$ cat src/rtl/sev_seg_display_n.sv
`default_nettype none
// ============================================================================
// Module      : sev_seg_display_n
// Description : Multi-digit 7-segment controller with serial double-dabble
//               conversion, leading-zero blanking and multiplexed refresh.
// Revision    : 1.0 - initial release
// ============================================================================
module sev_seg_display_n #(
    parameter int NUM_DIGITS     = 4,
    parameter int VALUE_W        = 14,
    parameter int REFRESH_DIV    = 25000,
    parameter bit SEG_ACTIVE_LOW = 1'b1,
    parameter bit AN_ACTIVE_LOW  = 1'b1
) (
    input  logic                  clk,
    input  logic                  rst,
    input  logic [VALUE_W-1:0]    value_in,
    input  logic                  load,
    input  logic                  blank_lz,
    input  logic [NUM_DIGITS-1:0] dp_mask,
    output logic                  busy,
    output logic                  overflow,
    output logic [6:0]            seg,
    output logic                  dp,
    output logic [NUM_DIGITS-1:0] anode
);

    localparam int         BCD_W      = NUM_DIGITS * 4;
    localparam int         CNT_W      = $clog2(VALUE_W + 1);
    localparam int         REF_W      = $clog2(REFRESH_DIV);
    localparam int         IDX_W      = (NUM_DIGITS > 1) ? $clog2(NUM_DIGITS) : 1;
    localparam logic [6:0] GLYPH_DASH = 7'b1000000;

    typedef enum logic [1:0] {
        ST_IDLE   = 2'd0,
        ST_SHIFT  = 2'd1,
        ST_COMMIT = 2'd2
    } state_t;

    state_t                state_q, state_d;
    logic [VALUE_W-1:0]    bin_q, bin_d;
    logic [BCD_W-1:0]      bcd_q, bcd_d, bcd_adj;
    logic [CNT_W-1:0]      cnt_q, cnt_d;
    logic                  ovf_q, ovf_d;
    logic [BCD_W-1:0]      digits_q, digits_d;
    logic                  overflow_q, overflow_d;

    logic [REF_W-1:0]      ref_q, ref_d;
    logic                  tick;
    logic                  act_q, act_d;
    logic [IDX_W-1:0]      sel_q, sel_d;
    logic [NUM_DIGITS-1:0] dark;
    logic [3:0]            cur_digit;
    logic                  cur_dark;
    logic [6:0]            seg_on;
    logic                  dp_on;
    logic [NUM_DIGITS-1:0] an_on;
    logic [6:0]            seg_q;
    logic                  dp_q;
    logic [NUM_DIGITS-1:0] anode_q;

    function automatic logic [6:0] glyph(input logic [3:0] d);
        case (d)
            4'd0:    glyph = 7'b0111111;
            4'd1:    glyph = 7'b0000110;
            4'd2:    glyph = 7'b1011011;
            4'd3:    glyph = 7'b1001111;
            4'd4:    glyph = 7'b1100110;
            4'd5:    glyph = 7'b1101101;
            4'd6:    glyph = 7'b1111101;
            4'd7:    glyph = 7'b0000111;
            4'd8:    glyph = 7'b1111111;
            4'd9:    glyph = 7'b1101111;
            default: glyph = 7'b0000000;
        endcase
    endfunction

    always_comb begin
        bcd_adj = bcd_q;
        for (int i = 0; i < NUM_DIGITS; i++) begin
            if (bcd_q[4*i +: 4] >= 4'd5) begin
                bcd_adj[4*i +: 4] = bcd_q[4*i +: 4] + 4'd3;
            end
        end
    end

    always_comb begin
        state_d    = state_q;
        bin_d      = bin_q;
        bcd_d      = bcd_q;
        cnt_d      = cnt_q;
        ovf_d      = ovf_q;
        digits_d   = digits_q;
        overflow_d = overflow_q;
        case (state_q)
            ST_IDLE: begin
                if (load) begin
                    bin_d   = value_in;
                    bcd_d   = '0;
                    ovf_d   = 1'b0;
                    cnt_d   = CNT_W'(VALUE_W);
                    state_d = ST_SHIFT;
                end
            end
            ST_SHIFT: begin
                // A one leaving the top nibble means the value needs another digit.
                bcd_d = {bcd_adj[BCD_W-2:0], bin_q[VALUE_W-1]};
                bin_d = bin_q << 1;
                ovf_d = ovf_q | bcd_adj[BCD_W-1];
                cnt_d = cnt_q - 1'b1;
                if (cnt_q == CNT_W'(1)) begin
                    state_d = ST_COMMIT;
                end
            end
            ST_COMMIT: begin
                digits_d   = bcd_q;
                overflow_d = ovf_q;
                state_d    = ST_IDLE;
            end
            default: state_d = ST_IDLE;
        endcase
    end

    always_ff @(posedge clk) begin
        if (rst) begin
            state_q    <= ST_IDLE;
            bin_q      <= '0;
            bcd_q      <= '0;
            cnt_q      <= '0;
            ovf_q      <= 1'b0;
            digits_q   <= '0;
            overflow_q <= 1'b0;
        end else begin
            state_q    <= state_d;
            bin_q      <= bin_d;
            bcd_q      <= bcd_d;
            cnt_q      <= cnt_d;
            ovf_q      <= ovf_d;
            digits_q   <= digits_d;
            overflow_q <= overflow_d;
        end
    end

    always_comb begin
        logic upper_zero;
        upper_zero = 1'b1;
        dark       = '0;
        for (int i = NUM_DIGITS - 1; i >= 0; i--) begin
            upper_zero = upper_zero & (digits_q[4*i +: 4] == 4'd0);
            if (i > 0) begin
                dark[i] = blank_lz & ~overflow_q & upper_zero;
            end
        end
    end

    // The first tick only switches the display on; later ticks advance the digit.
    always_comb begin
        tick  = (ref_q == REF_W'(REFRESH_DIV - 1));
        ref_d = tick ? '0 : ref_q + 1'b1;
        act_d = act_q | tick;
        sel_d = sel_q;
        if (tick && act_q) begin
            sel_d = (sel_q == IDX_W'(NUM_DIGITS - 1)) ? '0 : sel_q + 1'b1;
        end
    end

    always_comb begin
        cur_digit = digits_q[4*sel_d +: 4];
        cur_dark  = dark[sel_d];
        seg_on    = 7'b0000000;
        dp_on     = 1'b0;
        an_on     = '0;
        if (act_d) begin
            an_on[sel_d] = 1'b1;
            if (overflow_q) begin
                seg_on = GLYPH_DASH;
            end else if (!cur_dark) begin
                seg_on = glyph(cur_digit);
            end
            dp_on = ~cur_dark & dp_mask[sel_d];
        end
    end

    always_ff @(posedge clk) begin
        if (rst) begin
            ref_q   <= '0;
            act_q   <= 1'b0;
            sel_q   <= '0;
            seg_q   <= {7{SEG_ACTIVE_LOW}};
            dp_q    <= SEG_ACTIVE_LOW;
            anode_q <= {NUM_DIGITS{AN_ACTIVE_LOW}};
        end else begin
            ref_q   <= ref_d;
            act_q   <= act_d;
            sel_q   <= sel_d;
            seg_q   <= seg_on ^ {7{SEG_ACTIVE_LOW}};
            dp_q    <= dp_on ^ SEG_ACTIVE_LOW;
            anode_q <= an_on ^ {NUM_DIGITS{AN_ACTIVE_LOW}};
        end
    end

    assign busy     = (state_q != ST_IDLE);
    assign overflow = overflow_q;
    assign seg      = seg_q;
    assign dp       = dp_q;
    assign anode    = anode_q;

endmodule
`default_nettype wire

$ cat config.mk
export PLATFORM = ihp-sg13g2
export DESIGN_NAME = sev_seg_display_n
export DESIGN_NICKNAME = d
export VERILOG_FILES = /design/src/rtl/sev_seg_display_n.sv
export SDC_FILE = /design/constraint.sdc
export NUM_CORES = 1
export LEC_CHECK = 0
export BUFFER_PORTS_ARGS = -buffer_cell sg13g2_buf_2
export CAP_MARGIN = 20
export CORE_AREA = 18 18 159 162
export CTS_CLUSTER_DIAMETER = 80
export CTS_CLUSTER_SIZE = 6
export DETAILED_ROUTE_END_ITERATION = 10
export DIE_AREA = 0 0 177 180
export GPL_TIMING_DRIVEN = 0
export SYNTH_ARGS = -nofsm -noshare
export SYNTH_HDL_FRONTEND = slang
export SYNTH_SLANG_ARGS = --single-unit
$ cat constraint.sdc
create_clock -name clk -period 2.8 [get_ports clk]
set_clock_uncertainty 0.05 [all_clocks]
set_input_delay 0.56 -clock clk [delete_from_list [all_inputs] [get_ports clk]]
set_output_delay 0.56 -clock clk [all_outputs]
set_load 0.005 [all_outputs]
# ---- Yosys cells after proc, flatten, opt, wreduce, memory -nomap -nowiden
# Memories as Yosys holds them, arrays and structs flattened.
# Index checks and enable logic that the tools add are counted.
dict set report totals {
  register_bits 84
  rom_bits 112
  in_bits 22
  output_inout_bits 14
  word_cells 88
  n_memories 1
}
# memory words width read_ports rd_clocked_by_memory_dff wr line
set mem_list {}
lappend mem_list {{(no name shown)} 16 7 1 0 0 63} ;# case (d)
dict set report op_classes {
  add_sub_neg 7
  magnitude_cmp 6
  n_eq_ne 7
  n_shift 1
  muxes 28
  bitwise_logic 14
  n_reduce_logical 11
}
# cell n
set op_table {}
lappend op_table {{16-bit one-hot mux with 2 select lines} 1}
lappend op_table {{14-bit one-hot mux with 2 select lines} 1}
lappend op_table {{4-bit 2-to-1 mux} 6}
lappend op_table {{7-bit 2-to-1 mux} 3}
lappend op_table {{4-bit by 2-bit adder with 4-bit output, second input constant} 4}
lappend op_table {{4-bit by 3-bit >= comparator with 1-bit output, second input constant} 4}
lappend op_table {{16-bit 2-to-1 mux} 1}
lappend op_table {{16-bit by 5-bit indexed part select with 4-bit output} 1}
lappend op_table {{15-bit by 1-bit adder with 15-bit output, second input constant} 1}
lappend op_table {{15-bit == test, second input constant} 1}
lappend op_table {{14-bit 2-to-1 mux} 1}
lappend op_table {{4-bit logical NOT} 3}
lappend op_table {{2-bit 2-to-1 mux} 4}
lappend op_table {{4-bit one-hot mux with 2 select lines} 1}
lappend op_table {{1-bit AND} 7}
lappend op_table {{7-bit inverter} 1}
lappend op_table {{1-bit 2-to-1 mux} 5}
lappend op_table {{1-bit binary-select mux with 2-bit select} 2}
lappend op_table {{2-bit == test, second input constant} 2}
lappend op_table {{4-bit by 1-bit == test with 1-bit output, second input constant} 1}
lappend op_table {{2-bit inequality test, second input constant} 2}
lappend op_table {{4-bit inverter} 1}
lappend op_table {{2-bit one-hot mux with 2 select lines} 1}
lappend op_table {{2-bit AND reduction} 2}
lappend op_table {{other kinds (13)} 18}

# ---- Depth between registers and ports, before layout
# Gate-level depths: netlist of the first run.
dict set report depth {
  depth_word 10
  ltp_mapped 11
  mapped_depth_nobuf 8
}

# ---- Worst setup path after synthesis of the first run
# OpenSTA, ideal clock, no wires.
dict set report synth_path {
  path_kind {register to register}
  startpoint {reg ref_q[4]}
  endpoint {reg seg_q[3] (netlist: seg[3])}
  setup_ps 137
  arrival_ps 1390
  required_ps 2613
  setup_slack_ps 1223
  stages_incl_launch_ff 11
  path_buffers 2
  period_less_slack_ps 1577
  path_cell_list {dfrbpq_1 -> nand2b_1 -> nor4_2 -> a21oi_2 -> or2_1 -> buf_4 -> a221oi_1 -> buf_4 -> or3_1 -> a21o_1 -> nand4_1}
}
dict set report synth_between {
  elab_chain_cells 9
  word_cells_on_any_way 12
  cone_classes {eq/ne: 1; shift: 1; mux: 6; bitwise: 2; reduce/logical: 1; memory: 1}
}
# element line
set synth_rtl {}
lappend synth_rtl {{start, declared} 48} ;# logic [REF_W-1:0] ref_q, ref_d;
lappend synth_rtl {{start signal, assigned} 193} ;# ref_q <= ref_d;
lappend synth_rtl {{15-bit == test *} 158} ;# tick = (ref_q == REF_W'(REFRESH_DIV - 1));
lappend synth_rtl {{1-bit logical AND} 162} ;# if (tick && act_q) begin
lappend synth_rtl {{2-bit 2-to-1 mux} 162}
lappend synth_rtl {{16-bit by 5-bit indexed part select with 4-bit output / 1-bit binary-select mux with 2-bit select (equally long branches)} {168, 169}}
lappend synth_rtl {{memory read 16 x 7 bit / 1-bit 2-to-1 mux (equally long branches)} -}
lappend synth_rtl {{7-bit 2-to-1 mux} 177} ;# end else if (!cur_dark) begin
lappend synth_rtl {{7-bit 2-to-1 mux} 175} ;# if (overflow_q) begin
lappend synth_rtl {{7-bit 2-to-1 mux *} 173} ;# if (act_d) begin
lappend synth_rtl {{7-bit inverter (no source line) *} -}
lappend synth_rtl {{end signal, assigned} 189} ;# seg_q <= {7{SEG_ACTIVE_LOW}};
lappend synth_rtl {{end signal, assigned} 196} ;# seg_q <= seg_on ^ {7{SEG_ACTIVE_LOW}};
lappend synth_rtl {{end, declared} 58} ;# logic [6:0] seg_q;
# Every way passes the cells marked *; elsewhere a longest branch is shown, timed or not. The select of a mux whose other input is x is not followed.
# A chain may end at the register's enable or synchronous reset.

# ---- Worst setup path in the final report of the first run
dict set report layout_path {
  startpoint {reg sel_q[0]}
  endpoint {reg seg_q[6] (netlist: seg[6])}
}
dict set report layout_between {
  elab_chain_cells 9
  word_cells_on_any_way 12
  cone_classes {add/sub: 1; eq/ne: 1; shift: 1; mux: 7; bitwise: 1; memory: 1}
}
# element line
set layout_rtl {}
lappend layout_rtl {{start, declared} 51} ;# logic [IDX_W-1:0] sel_q, sel_d;
lappend layout_rtl {{start signal, assigned} 195} ;# sel_q <= sel_d;
lappend layout_rtl {{2-bit by 1-bit adder with 2-bit output / 2-bit == test (equally long branches)} 163} ;# sel_d = (sel_q == IDX_W'(NUM_DIGITS - 1)) ? '0 : sel_q + 1'b1;
lappend layout_rtl {{2-bit 2-to-1 mux} 163}
lappend layout_rtl {{2-bit 2-to-1 mux *} 162}
lappend layout_rtl {{16-bit by 5-bit indexed part select with 4-bit output / 1-bit binary-select mux with 2-bit select (equally long branches)} {168, 169}}
lappend layout_rtl {{memory read 16 x 7 bit / 1-bit 2-to-1 mux (equally long branches)} -}
lappend layout_rtl {{7-bit 2-to-1 mux *} 177}
lappend layout_rtl {{7-bit 2-to-1 mux *} 175}
lappend layout_rtl {{7-bit 2-to-1 mux *} 173}
lappend layout_rtl {{7-bit inverter (no source line) *} -}
# Marked as above.

==> flow_summary.json, run 1 <==
{
  "synth.area.top_cells": "dfrbpq_1 51%, nand2_1 6.4%, nor2_1 6.3%",
  "syn_area_sq_um": 8000,
  "die_h_microns": 180,
  "maxCapViolations": 0,
  "grt_max_degree": 17,
  "tapCellCount": 0,
  "cts_sinks": 84,
  "slew_violations": 0,
  "internal_power_mw": 2.55,
  "required_ps": 2920,
  "ys_ff_latch": 84,
  "layout-drive-gt1-share_pct": 9.51,
  "dp_hpwl_mm": 11.0,
  "rsz0062_at_grt": "no",
  "layout.nets": 685,
  "drt_wl_total_mm": 13.8,
  "ir_worst_vdd_mv": 12.1,
  "antenna_found_initial": 0,
  "rr_worst_depth": 12,
  "switching_share_pct": 15.6,
  "cts.reportedPaths.clkPinSlew_ps": 30,
  "ant_nets": 0,
  "cts_tree": "done",
  "first_pass_iters": 4,
  "synth_area_per_cell_sq_um": 15.8,
  "syn-instance-count": 507,
  "holdBufCountCts": 0,
  "fin_total_pwr_mw": 3.02,
  "reg2reg_slack_ps": 790,
  "setup_tns_ps": 0,
  "synth_largest_area_cell": "dfrbpq_1",
  "yosysWarningCount": 1,
  "core_sq_um": 19700,
  "status": "finished with violations",
  "min-delay-start": "digits_q[3]",
  "gp_congestion": 0.483,
  "antennaDiodeCount": 0,
  "holdPathStages": 2,
  "drt-initial-drc-count": 206,
  "avgRoutedWirePerCell_microns": 20.6,
  "endpoint_kind": "flop",
  "vias_per_cell": 5.51,
  "root_buffer": "buf_8",
  "p_clk_share_pct": 41.6,
  "clock_path_buffers": 2,
  "power.net_switching_uw": 471,
  "area_growth_pct": 23.4,
  "netlist.area_leader.share_pct": 51.4,
  "min_to": "digits_q[3]",
  "leakage_nw": 661,
  "drc": 0,
  "dr_total_vias": 3709,
  "ys_types": 31,
  "dp_slack_ps": 795,
  "synth_commonest_cells": "84 x dfrbpq_1, 71 x nand2_1, 70 x nor2_1, 38 x o21ai_1, 37 x a21oi_1",
  "crit_type": "flop to flop",
  "drv_fanout": 1,
  "slew-limit-headroom_pct": 87.5,
  "cts_resized": 0,
  "rows": 37,
  "die_area_sq_um": 31900,
  "fillers": 1141,
  "hp-class": "flop to flop",
  "finalCritPeriodShare_pct": 71.9,
  "routed-wl-metal3_mm": 6.15,
  "tightest_slew_ps": 313,
  "grt_remaining_overflow": 0,
  "start_kind": "flop",
  "layout_min_cycle_time_ps": 2010,
  "groute.usage.overall_pct": 6.05,
  "hold_violations": 0,
  "synth_flop_cell": "dfrbpq_1",
  "start_util_pct": 40.7,
  "io_buffers": 35,
  "setup_viol_count_final": 0,
  "die_x_microns": 177,
  "fmax_ghz": 0.496,
  "drt-metal2-wl_mm": 7.29,
  "cts_setup_buffers": 0,
  "htreeDepth": 4,
  "powerDensity_nw_per_um2": 306,
  "grt_pass1_vias": 3744,
  "ys_seq_area_share_pct": 51.4,
  "numCtsBuffers": 17,
  "regToRegEndpoint": "seg[6]",
  "critPathArrivalTime_ps": 2140,
  "wl_metal4_microns": 411,
  "grt_pass1_wl_mm": 22.6,
  "worstReg2RegStart": "sel_q[0]",
  "postLayoutSetupSlackWorst_ps": 786,
  "power_frac_comb_pct": 3.9,
  "clock_latency_ps": 300,
  "violations": "fanout limit",
  "io_pins": 36,
  "yosysMostFrequentCell": "dfrbpq_1",
  "highest_layer": "Metal4",
  "power_frac_seq_pct": 54.5,
  "path_max_fanout": 8
}
## layout make-up
cell class	instances	area, sq um	share of cell area [%]
clock buffers	17	749	7.59
plain buffers	41	332	3.36
flip-flops and latches	84	4120	41.7
multi-input cells	364	3450	35.0
tie cells	84	610	6.17
repair buffers	54	455	4.61
inverters	17	92.5	0.937
clock inverters	12	65.3	0.662
## registers in the layout, summed over array words and instances (netlist names)
register	cells
bcd_q	16
digits_q	16
ref_q	15
bin_q	14
seg	7
anode	4
cnt_q	4
sel_q	2
state_q	2
act_q	1
dp	1
overflow	1
ovf_q	1
## power by group through the flow
stage / Clock [mW] / Combinational [mW] / Sequential [mW]
final: 1.26 / 0.118 / 1.64
after CTS: 1.28 / 0.117 / 1.64
after floorplan: 0 / 0.0804 / 1.66
after global placement: 0 / 0.108 / 1.66
after detailed placement: 0 / 0.116 / 1.66
after global routing: 1.33 / 0.133 / 1.65
## routing by layer
layer,up-vias,GRT usage (%)
Metal3,66,9.68
Metal5,-,0
Metal2,1629,14.8
Metal4,0,0.290
Metal1,2014,-
## critical path: stages (launching register included)
cell and delay, ps:
dfrbpq_1 170, buf_2 80, buf_1 170, inv_1 170, nor2_1 120, nand4_1 200
o21ai_1 160, a221oi_1 150, buf_4 110, buf_1 140, a21o_1 150, a221oi_1 150
o21ai_1 80
## through the flow
| step | hold WS, ps | cell area, sq um | std cells | util [%] |
|---|---|---|---|---|
| 3_5_place_dp | 247 | 9060 | 644 | 46.1 |
| 5_1_grt | 276 | 9870 | 673 | 50.2 |
| 2_1_floorplan | 224 | 8600 | 590 | - |
| 3_3_place_gp | 239 | 8920 | 625 | 45.4 |
| 4_1_cts | 255 | 9870 | 673 | 50.2 |
| 6_report | 252 | 9870 | 673 | 50.2 |
## layout by cell type, fill, tap and decap left out, types with 5 or more instances in the layout
master,n
a221oi_1,8
nand4_1,7
nor3_1,22
xor2_1,9
tiehi,84
inv_1,29
buf_1,53
a21o_1,5
and2_1,8
nand2b_1,10
o21ai_1,38
mux2_1,16
buf_16,16
nand2_1,71
xnor2_1,9
a21oi_1,37
buf_2,38
a22oi_1,9
nor2b_1,5
nor2_1,70
nand3_1,17
or2_1,6
dfrbpq_1,84
## kinds of logic (layout without fill, tap and decap cells)
logic type             count (synthesis)  in the layout  share of synthesized area (%)
AO/OA/AOI/OAI                         99             99                           12.3
XOR/XNOR                              18             18                           3.27
buffers and inverters                 58            141                           5.31
flip-flops                            84             84                           51.4
multiplexers                          16             16                           3.63
other                                  1             84                         0.0907
AND/OR/NAND/NOR                      231            231                           23.9
## worst max-delay path by stage
stage	start	end	slack [ps]
3_3_place_gp	ref_q[4]	seg[6]	990
2_1_floorplan	ref_q[4]	seg[3]	1220
3_5_place_dp	ref_q[8]	seg[3]	790
4_1_cts	ref_q[8]	seg[3]	800
5_1_grt	sel_q[0]	seg[6]	630
6_report	sel_q[0]	seg[6]	790
No activity file was read; power rests on OpenSTA's default activity.
==> run 2: changes to the inputs <==
==> constraint.sdc (replaced) <==
create_clock -name clk -period 1.9 [get_ports clk]
set_clock_uncertainty 0.05 [all_clocks]
set_input_delay 0.38 -clock clk [delete_from_list [all_inputs] [get_ports clk]]
set_output_delay 0.38 -clock clk [all_outputs]
set_load 0.005 [all_outputs]
==> run 2 against run 1 <==
  * The flow still finishes with violations (fanout limit)
  * Hold slack about the same
  * First-iteration DRC count up 16%
  * Cell count up 5.6%
  * Worst setup slack worse by 760 ps
  * Wire length up 6.1%
==> flow_summary.json, run 2 (synthesized netlist as in run 1, its figures left out) <==
{
  "switching_share_pct": 15.7,
  "avgRoutedWirePerCell_microns": 20.7,
  "drt-initial-drc-count": 238,
  "leakage_nw": 643,
  "layout_min_cycle_time_ps": 1880,
  "rows": 37,
  "drt-metal2-wl_mm": 7.77,
  "holdBufCountCts": 0,
  "wl_metal4_microns": 576,
  "grt_pass1_vias": 3816,
  "drc": 0,
  "hold_violations": 0,
  "layout-drive-gt1-share_pct": 11.8,
  "power_frac_comb_pct": 3.9,
  "antenna_found_initial": 0,
  "slew_violations": 0,
  "io_pins": 36,
  "cts_sinks": 84,
  "tightest_slew_ps": 311,
  "ir_worst_vdd_mv": 11.8,
  "start_kind": "flop",
  "dr_total_vias": 3915,
  "final_util_pct": 52.1,
  "numCtsBuffers": 17,
  "drt_wl_total_mm": 14.7,
  "rsz0062_at_grt": "yes",
  "io_buffers": 35,
  "vias_per_cell": 5.51,
  "drv_fanout": 1,
  "worstPathCellList": "or2_1, buf_1, nor4_2, buf_2, buf_2, nand4_1, buf_2, a21o_1, and3_1, buf_2, a21o_1, a221oi_1, o21ai_1",
  "path_common_cell": "buf_2",
  "fmax_ghz": 0.533,
  "reg_top3": "bcd_q (16), digits_q (16), ref_q (15)",
  "critPathArrivalTime_ps": 2000,
  "crit_type": "flop to flop",
  "dp_hpwl_mm": 11.0,
  "hp-class": "flop to flop",
  "grt_max_degree": 17,
  "routed-wl-metal3_mm": 6.34,
  "power_frac_seq_pct": 54.4,
  "gp_congestion": 0.483,
  "slowest_stage": "dfrbpq_2",
  "powerDensity_nw_per_um2": 435,
  "die_x_microns": 177,
  "fin_hold_ws_ps": 252,
  "core_sq_um": 19700,
  "finalCritPeriodShare_pct": 98.8,
  "final_common_cell": "tiehi",
  "first_pass_iters": 4,
  "slew-limit-headroom_pct": 87.6,
  "layout.nets": 723,
  "cts_tree": "done",
  "clock_latency_ps": 300,
  "maxCapViolations": 0,
  "cts.reportedPaths.clkPinSlew_ps": 30,
  "start_util_pct": 40.7,
  "tapCellCount": 0,
  "path_max_fanout": 6,
  "violations": "fanout limit",
  "internal_power_mw": 3.75,
  "antennaDiodeCount": 0,
  "required_ps": 2020,
  "htreeDepth": 4,
  "grt_remaining_overflow": 0,
  "root_buffer": "buf_8",
  "layout_common_cells": "84 x tiehi, 82 x buf_1, 80 x dfrbpq_1, 70 x nor2_1, 68 x nand2_1",
  "area_growth_pct": 28.0,
  "power.net_switching_uw": 698,
  "groute.usage.overall_pct": 6.16,
  "die_area_sq_um": 31900,
  "p_clk_share_pct": 41.7,
  "ant_nets": 0,
  "die_h_microns": 180,
  "status": "finished with violations",
  "critical-path-max-stage-delay_ps": 190,
  "setup_tns_ps": 0,
  "grt_pass1_wl_mm": 23.1,
  "endpoint_kind": "flop",
  "setup_viol_count_final": 0,
  "clock_path_buffers": 2
}
==> run 2: layer usage <==
metal	global-route usage (%)	part of all wire [%]	vias to the layer above
Metal2	15.1	53	1725
Metal1	-	-	2091
Metal5	0	0	-
Metal4	0.248	3.9	2
Metal3	9.82	43	97
==> run 2: cell type report <==
cell class                      instances  area [sq um]
Fill cell                            1118          9420
Sequential cell                        84          4120
Multi-Input combinational cell        364          3470
Timing Repair Buffer                   93           804
Clock buffer                           17           749
Tie cell                               84           610
Buffer                                 40           325
Inverter                               17          96.2
Clock inverter                         12          65.3
==> run 2: metrics by stage <==
step	setup slack [ps]	std cells	total power [mW]	cell area [sq um]
after CTS	1.97	690	4.48	10000
final	23.4	711	4.45	10200
after global placement	88.1	625	2.60	8920
after floorplan	323	590	2.56	8600
after detailed placement	-105	644	2.62	9060
after global routing	-79.9	711	4.58	10200
==> run 2: worst paths after layout <==
path | from | to | slack, ps | depth (start not counted)
worst max-delay path | ref_q[12] | seg[6] | 20 | 13
worst min-delay path | digits_q[3] | digits_q[3] | 250 | 2
worst max register to register | ref_q[12] | seg[6] | 20 | 13
worst min register to register | digits_q[3] | digits_q[3] | 250 | 2
==> run 2: power groups by stage <==
stage	Sequential, mW	Clock, mW	Combinational (mW)
3_3_place_gp	2.44	0	0.159
4_1_cts	2.42	1.89	0.172
3_5_place_dp	2.44	0	0.171
5_1_grt	2.43	1.96	0.197
2_1_floorplan	2.44	0	0.118
6_report	2.42	1.86	0.173
==> run 2: repair_timing <==
action                                  in CTS  in global routing
pin swaps                                    5                 15
setup buffers                               17                 24
endpoints found under the setup margin       5                  8
gates resized for setup                      4                 20
==> run 2: worst max-delay path, delay by kind of cell, from the launching register on <==
family | cells | cell delay [ps]
simple gates | 4 | 450
flops | 1 | 190
compound gates | 4 | 510
buf+inv | 5 | 550
==> run 3: changes to the inputs <==
--- a/config.mk
+++ b/config.mk
@@ -5,14 +5,13 @@
 export SDC_FILE = /design/constraint.sdc
 export NUM_CORES = 1
 export LEC_CHECK = 0
-export BUFFER_PORTS_ARGS = -buffer_cell sg13g2_buf_2
+export BUFFER_PORTS_ARGS = -buffer_cell sg13g2_buf_4
 export CAP_MARGIN = 20
 export CORE_AREA = 18 18 159 162
 export CTS_CLUSTER_DIAMETER = 80
 export CTS_CLUSTER_SIZE = 6
 export DETAILED_ROUTE_END_ITERATION = 10
 export DIE_AREA = 0 0 177 180
-export GPL_TIMING_DRIVEN = 0
 export SYNTH_ARGS = -nofsm -noshare
 export SYNTH_HDL_FRONTEND = slang
 export SYNTH_SLANG_ARGS = --single-unit
==> run 3 against run 2 <==
  * The run still ends with fanout limit unresolved
  * First-iteration DRC count down 47%
  * Clock-buffer cell count unchanged
  * Wire length down 8.4%
  * Sequential cell count unchanged
  * Sequential share of layout area up 1.3 points
  * Global-route usage down 0.27 points
  * Sequential power about the same
  * Via count down 6.2%
  * Combinational power about the same
  * Critical path depth down 4
  * Fmax up 4.8%
  * Utilization down 1.7 points
  * Critical endpoint is now seg[3]
  * Largest cell class unchanged
==> flow_summary.json, run 3 (synthesized netlist as in run 1, its figures left out) <==
{
  "wl_metal4_microns": 165,
  "setup_viol_count_final": 0,
  "drt_wl_total_mm": 13.5,
  "vias_per_cell": 5.60,
  "cts_resized": 0,
  "slew_violations": 0,
  "path_max_fanout": 5,
  "finalCritPeriodShare_pct": 94.2,
  "slew-limit-headroom_pct": 87.8,
  "cts_setup_buffers": 0,
  "routed-wl-metal3_mm": 5.78,
  "io_buffers": 35,
  "core_sq_um": 19700,
  "die_h_microns": 180,
  "rr_worst_depth": 9,
  "holdPathStages": 2,
  "htreeDepth": 4,
  "reg_top3": "bcd_q (16), digits_q (16), ref_q (15)",
  "die_x_microns": 177,
  "final_util_pct": 50.4,
  "hp-class": "input port to flop",
  "hold_violations": 0,
  "start_util_pct": 40.7,
  "drv_fanout": 1,
  "cts_sinks": 84,
  "ir_worst_vdd_mv": 4.59,
  "grt_pass1_wl_mm": 22.1,
  "min-delay-start": "rst",
  "grt_pass1_vias": 3704,
  "groute.usage.overall_pct": 5.89,
  "cts.reportedPaths.clkPinSlew_ps": 30,
  "design_area_sq_um": 9910,
  "fillers": 1162,
  "ant_nets": 0,
  "clock_latency_ps": 300,
  "critPathArrivalTime_ps": 1900,
  "start_kind": "flop",
  "min_to": "ovf_q",
  "crit_type": "flop to flop",
  "layout-drive-gt1-share_pct": 8.99,
  "area_growth_pct": 23.9,
  "root_buffer": "buf_8",
  "multi_input_area_sq_um": 3450,
  "setup_tns_ps": 0,
  "reg2reg_slack_ps": 110,
  "maxCapViolations": 0,
  "finalNonFillerCells": 656,
  "dp_hpwl_mm": 10.1,
  "avgRoutedWirePerCell_microns": 20.5,
  "violations": "fanout limit",
  "dr_total_vias": 3674,
  "endpoint_kind": "flop",
  "holdBufCountCts": 0,
  "powerDensity_nw_per_um2": 450,
  "drc": 0,
  "layout_min_cycle_time_ps": 1790,
  "placed_cell_area_sq_um": 9010,
  "tightest_slew_ps": 307,
  "seq_area_sq_um": 4120,
  "antenna_found_initial": 0,
  "postLayoutSetupSlackWorst_ps": 110,
  "io_pins": 36,
  "tapCellCount": 0,
  "worstReg2RegStart": "ref_q[1]",
  "drt-initial-drc-count": 127,
  "die_area_sq_um": 31900,
  "grt_remaining_overflow": 0,
  "antennaDiodeCount": 0,
  "first_pass_iters": 4,
  "leakage_nw": 660,
  "gp_congestion": 0.474,
  "regToRegEndpoint": "seg[3]",
  "rows": 37,
  "grt_max_degree": 17,
  "placedCellCount": 616,
  "layout_common_cells": "84 x dfrbpq_1, 84 x tiehi, 71 x nand2_1, 70 x nor2_1, 41 x buf_1",
  "clock_path_buffers": 2,
  "drt-metal2-wl_mm": 7.52,
  "cts_tree": "done",
  "required_ps": 2010,
  "status": "finished with violations",
  "dp_slack_ps": 27.1,
  "layout.nets": 668,
  "fmax_ghz": 0.559,
  "numCtsBuffers": 17
}
[run 3: changes by cell type in the layout (fill, tap and decap cells not counted), sizes merged]
cell	previous run	this run
buf	150	95
[run 3: final cells by class]
class	count	share of cell area, %
multi-input cells	364	34.9
repair buffers	78	8.31
clock inverters	12	0.659
flip-flops and latches	84	41.5
clock buffers	17	7.56
inverters	17	0.934
tie cells	84	6.15
[run 3: worst max-delay path: stages, from the launching register on]
cell and delay [ps]:
dfrbpq_1 220, and4_2 220, nand3_1 160, o21ai_1 260, a21oi_1 120, a221oi_1 180, buf_1 130, or3_1 90
a21o_1 100, nand4_1 110
[run 3: stage by stage]
stage / power [mW] / hold slack (ps)
6_report: 4.46 / 182
5_1_grt: 4.59 / 173
4_1_cts: 4.49 / 169
3_5_place_dp: 2.62 / 244
3_3_place_gp: 2.61 / 241
2_1_floorplan: 2.56 / 224
[run 3: how the worst max path moves through the flow]
stage / start / end / slack [ps]
finish: ref_q[1] / seg[3] / 110
global route: ref_q[0] / seg[3] / -20
CTS: ref_q[1] / seg[3] / 30
detailed placement: ref_q[0] / seg[3] / 30
global placement: ref_q[0] / seg[3] / 100
floorplan: ref_q[4] / seg[3] / 320
[run 3: routing by layer]
layer,part of all wire (%),global-route usage [%]
Metal3,43,9.11
Metal5,0,0
Metal2,56,15.1
Metal4,1.2,0
[run 3: power by group]
part / switching [mW] / internal, mW / total (mW)
clock network: 0.578 / 1.28 / 1.86
registers: 0.0223 / 2.41 / 2.43
logic: 0.0952 / 0.0763 / 0.172
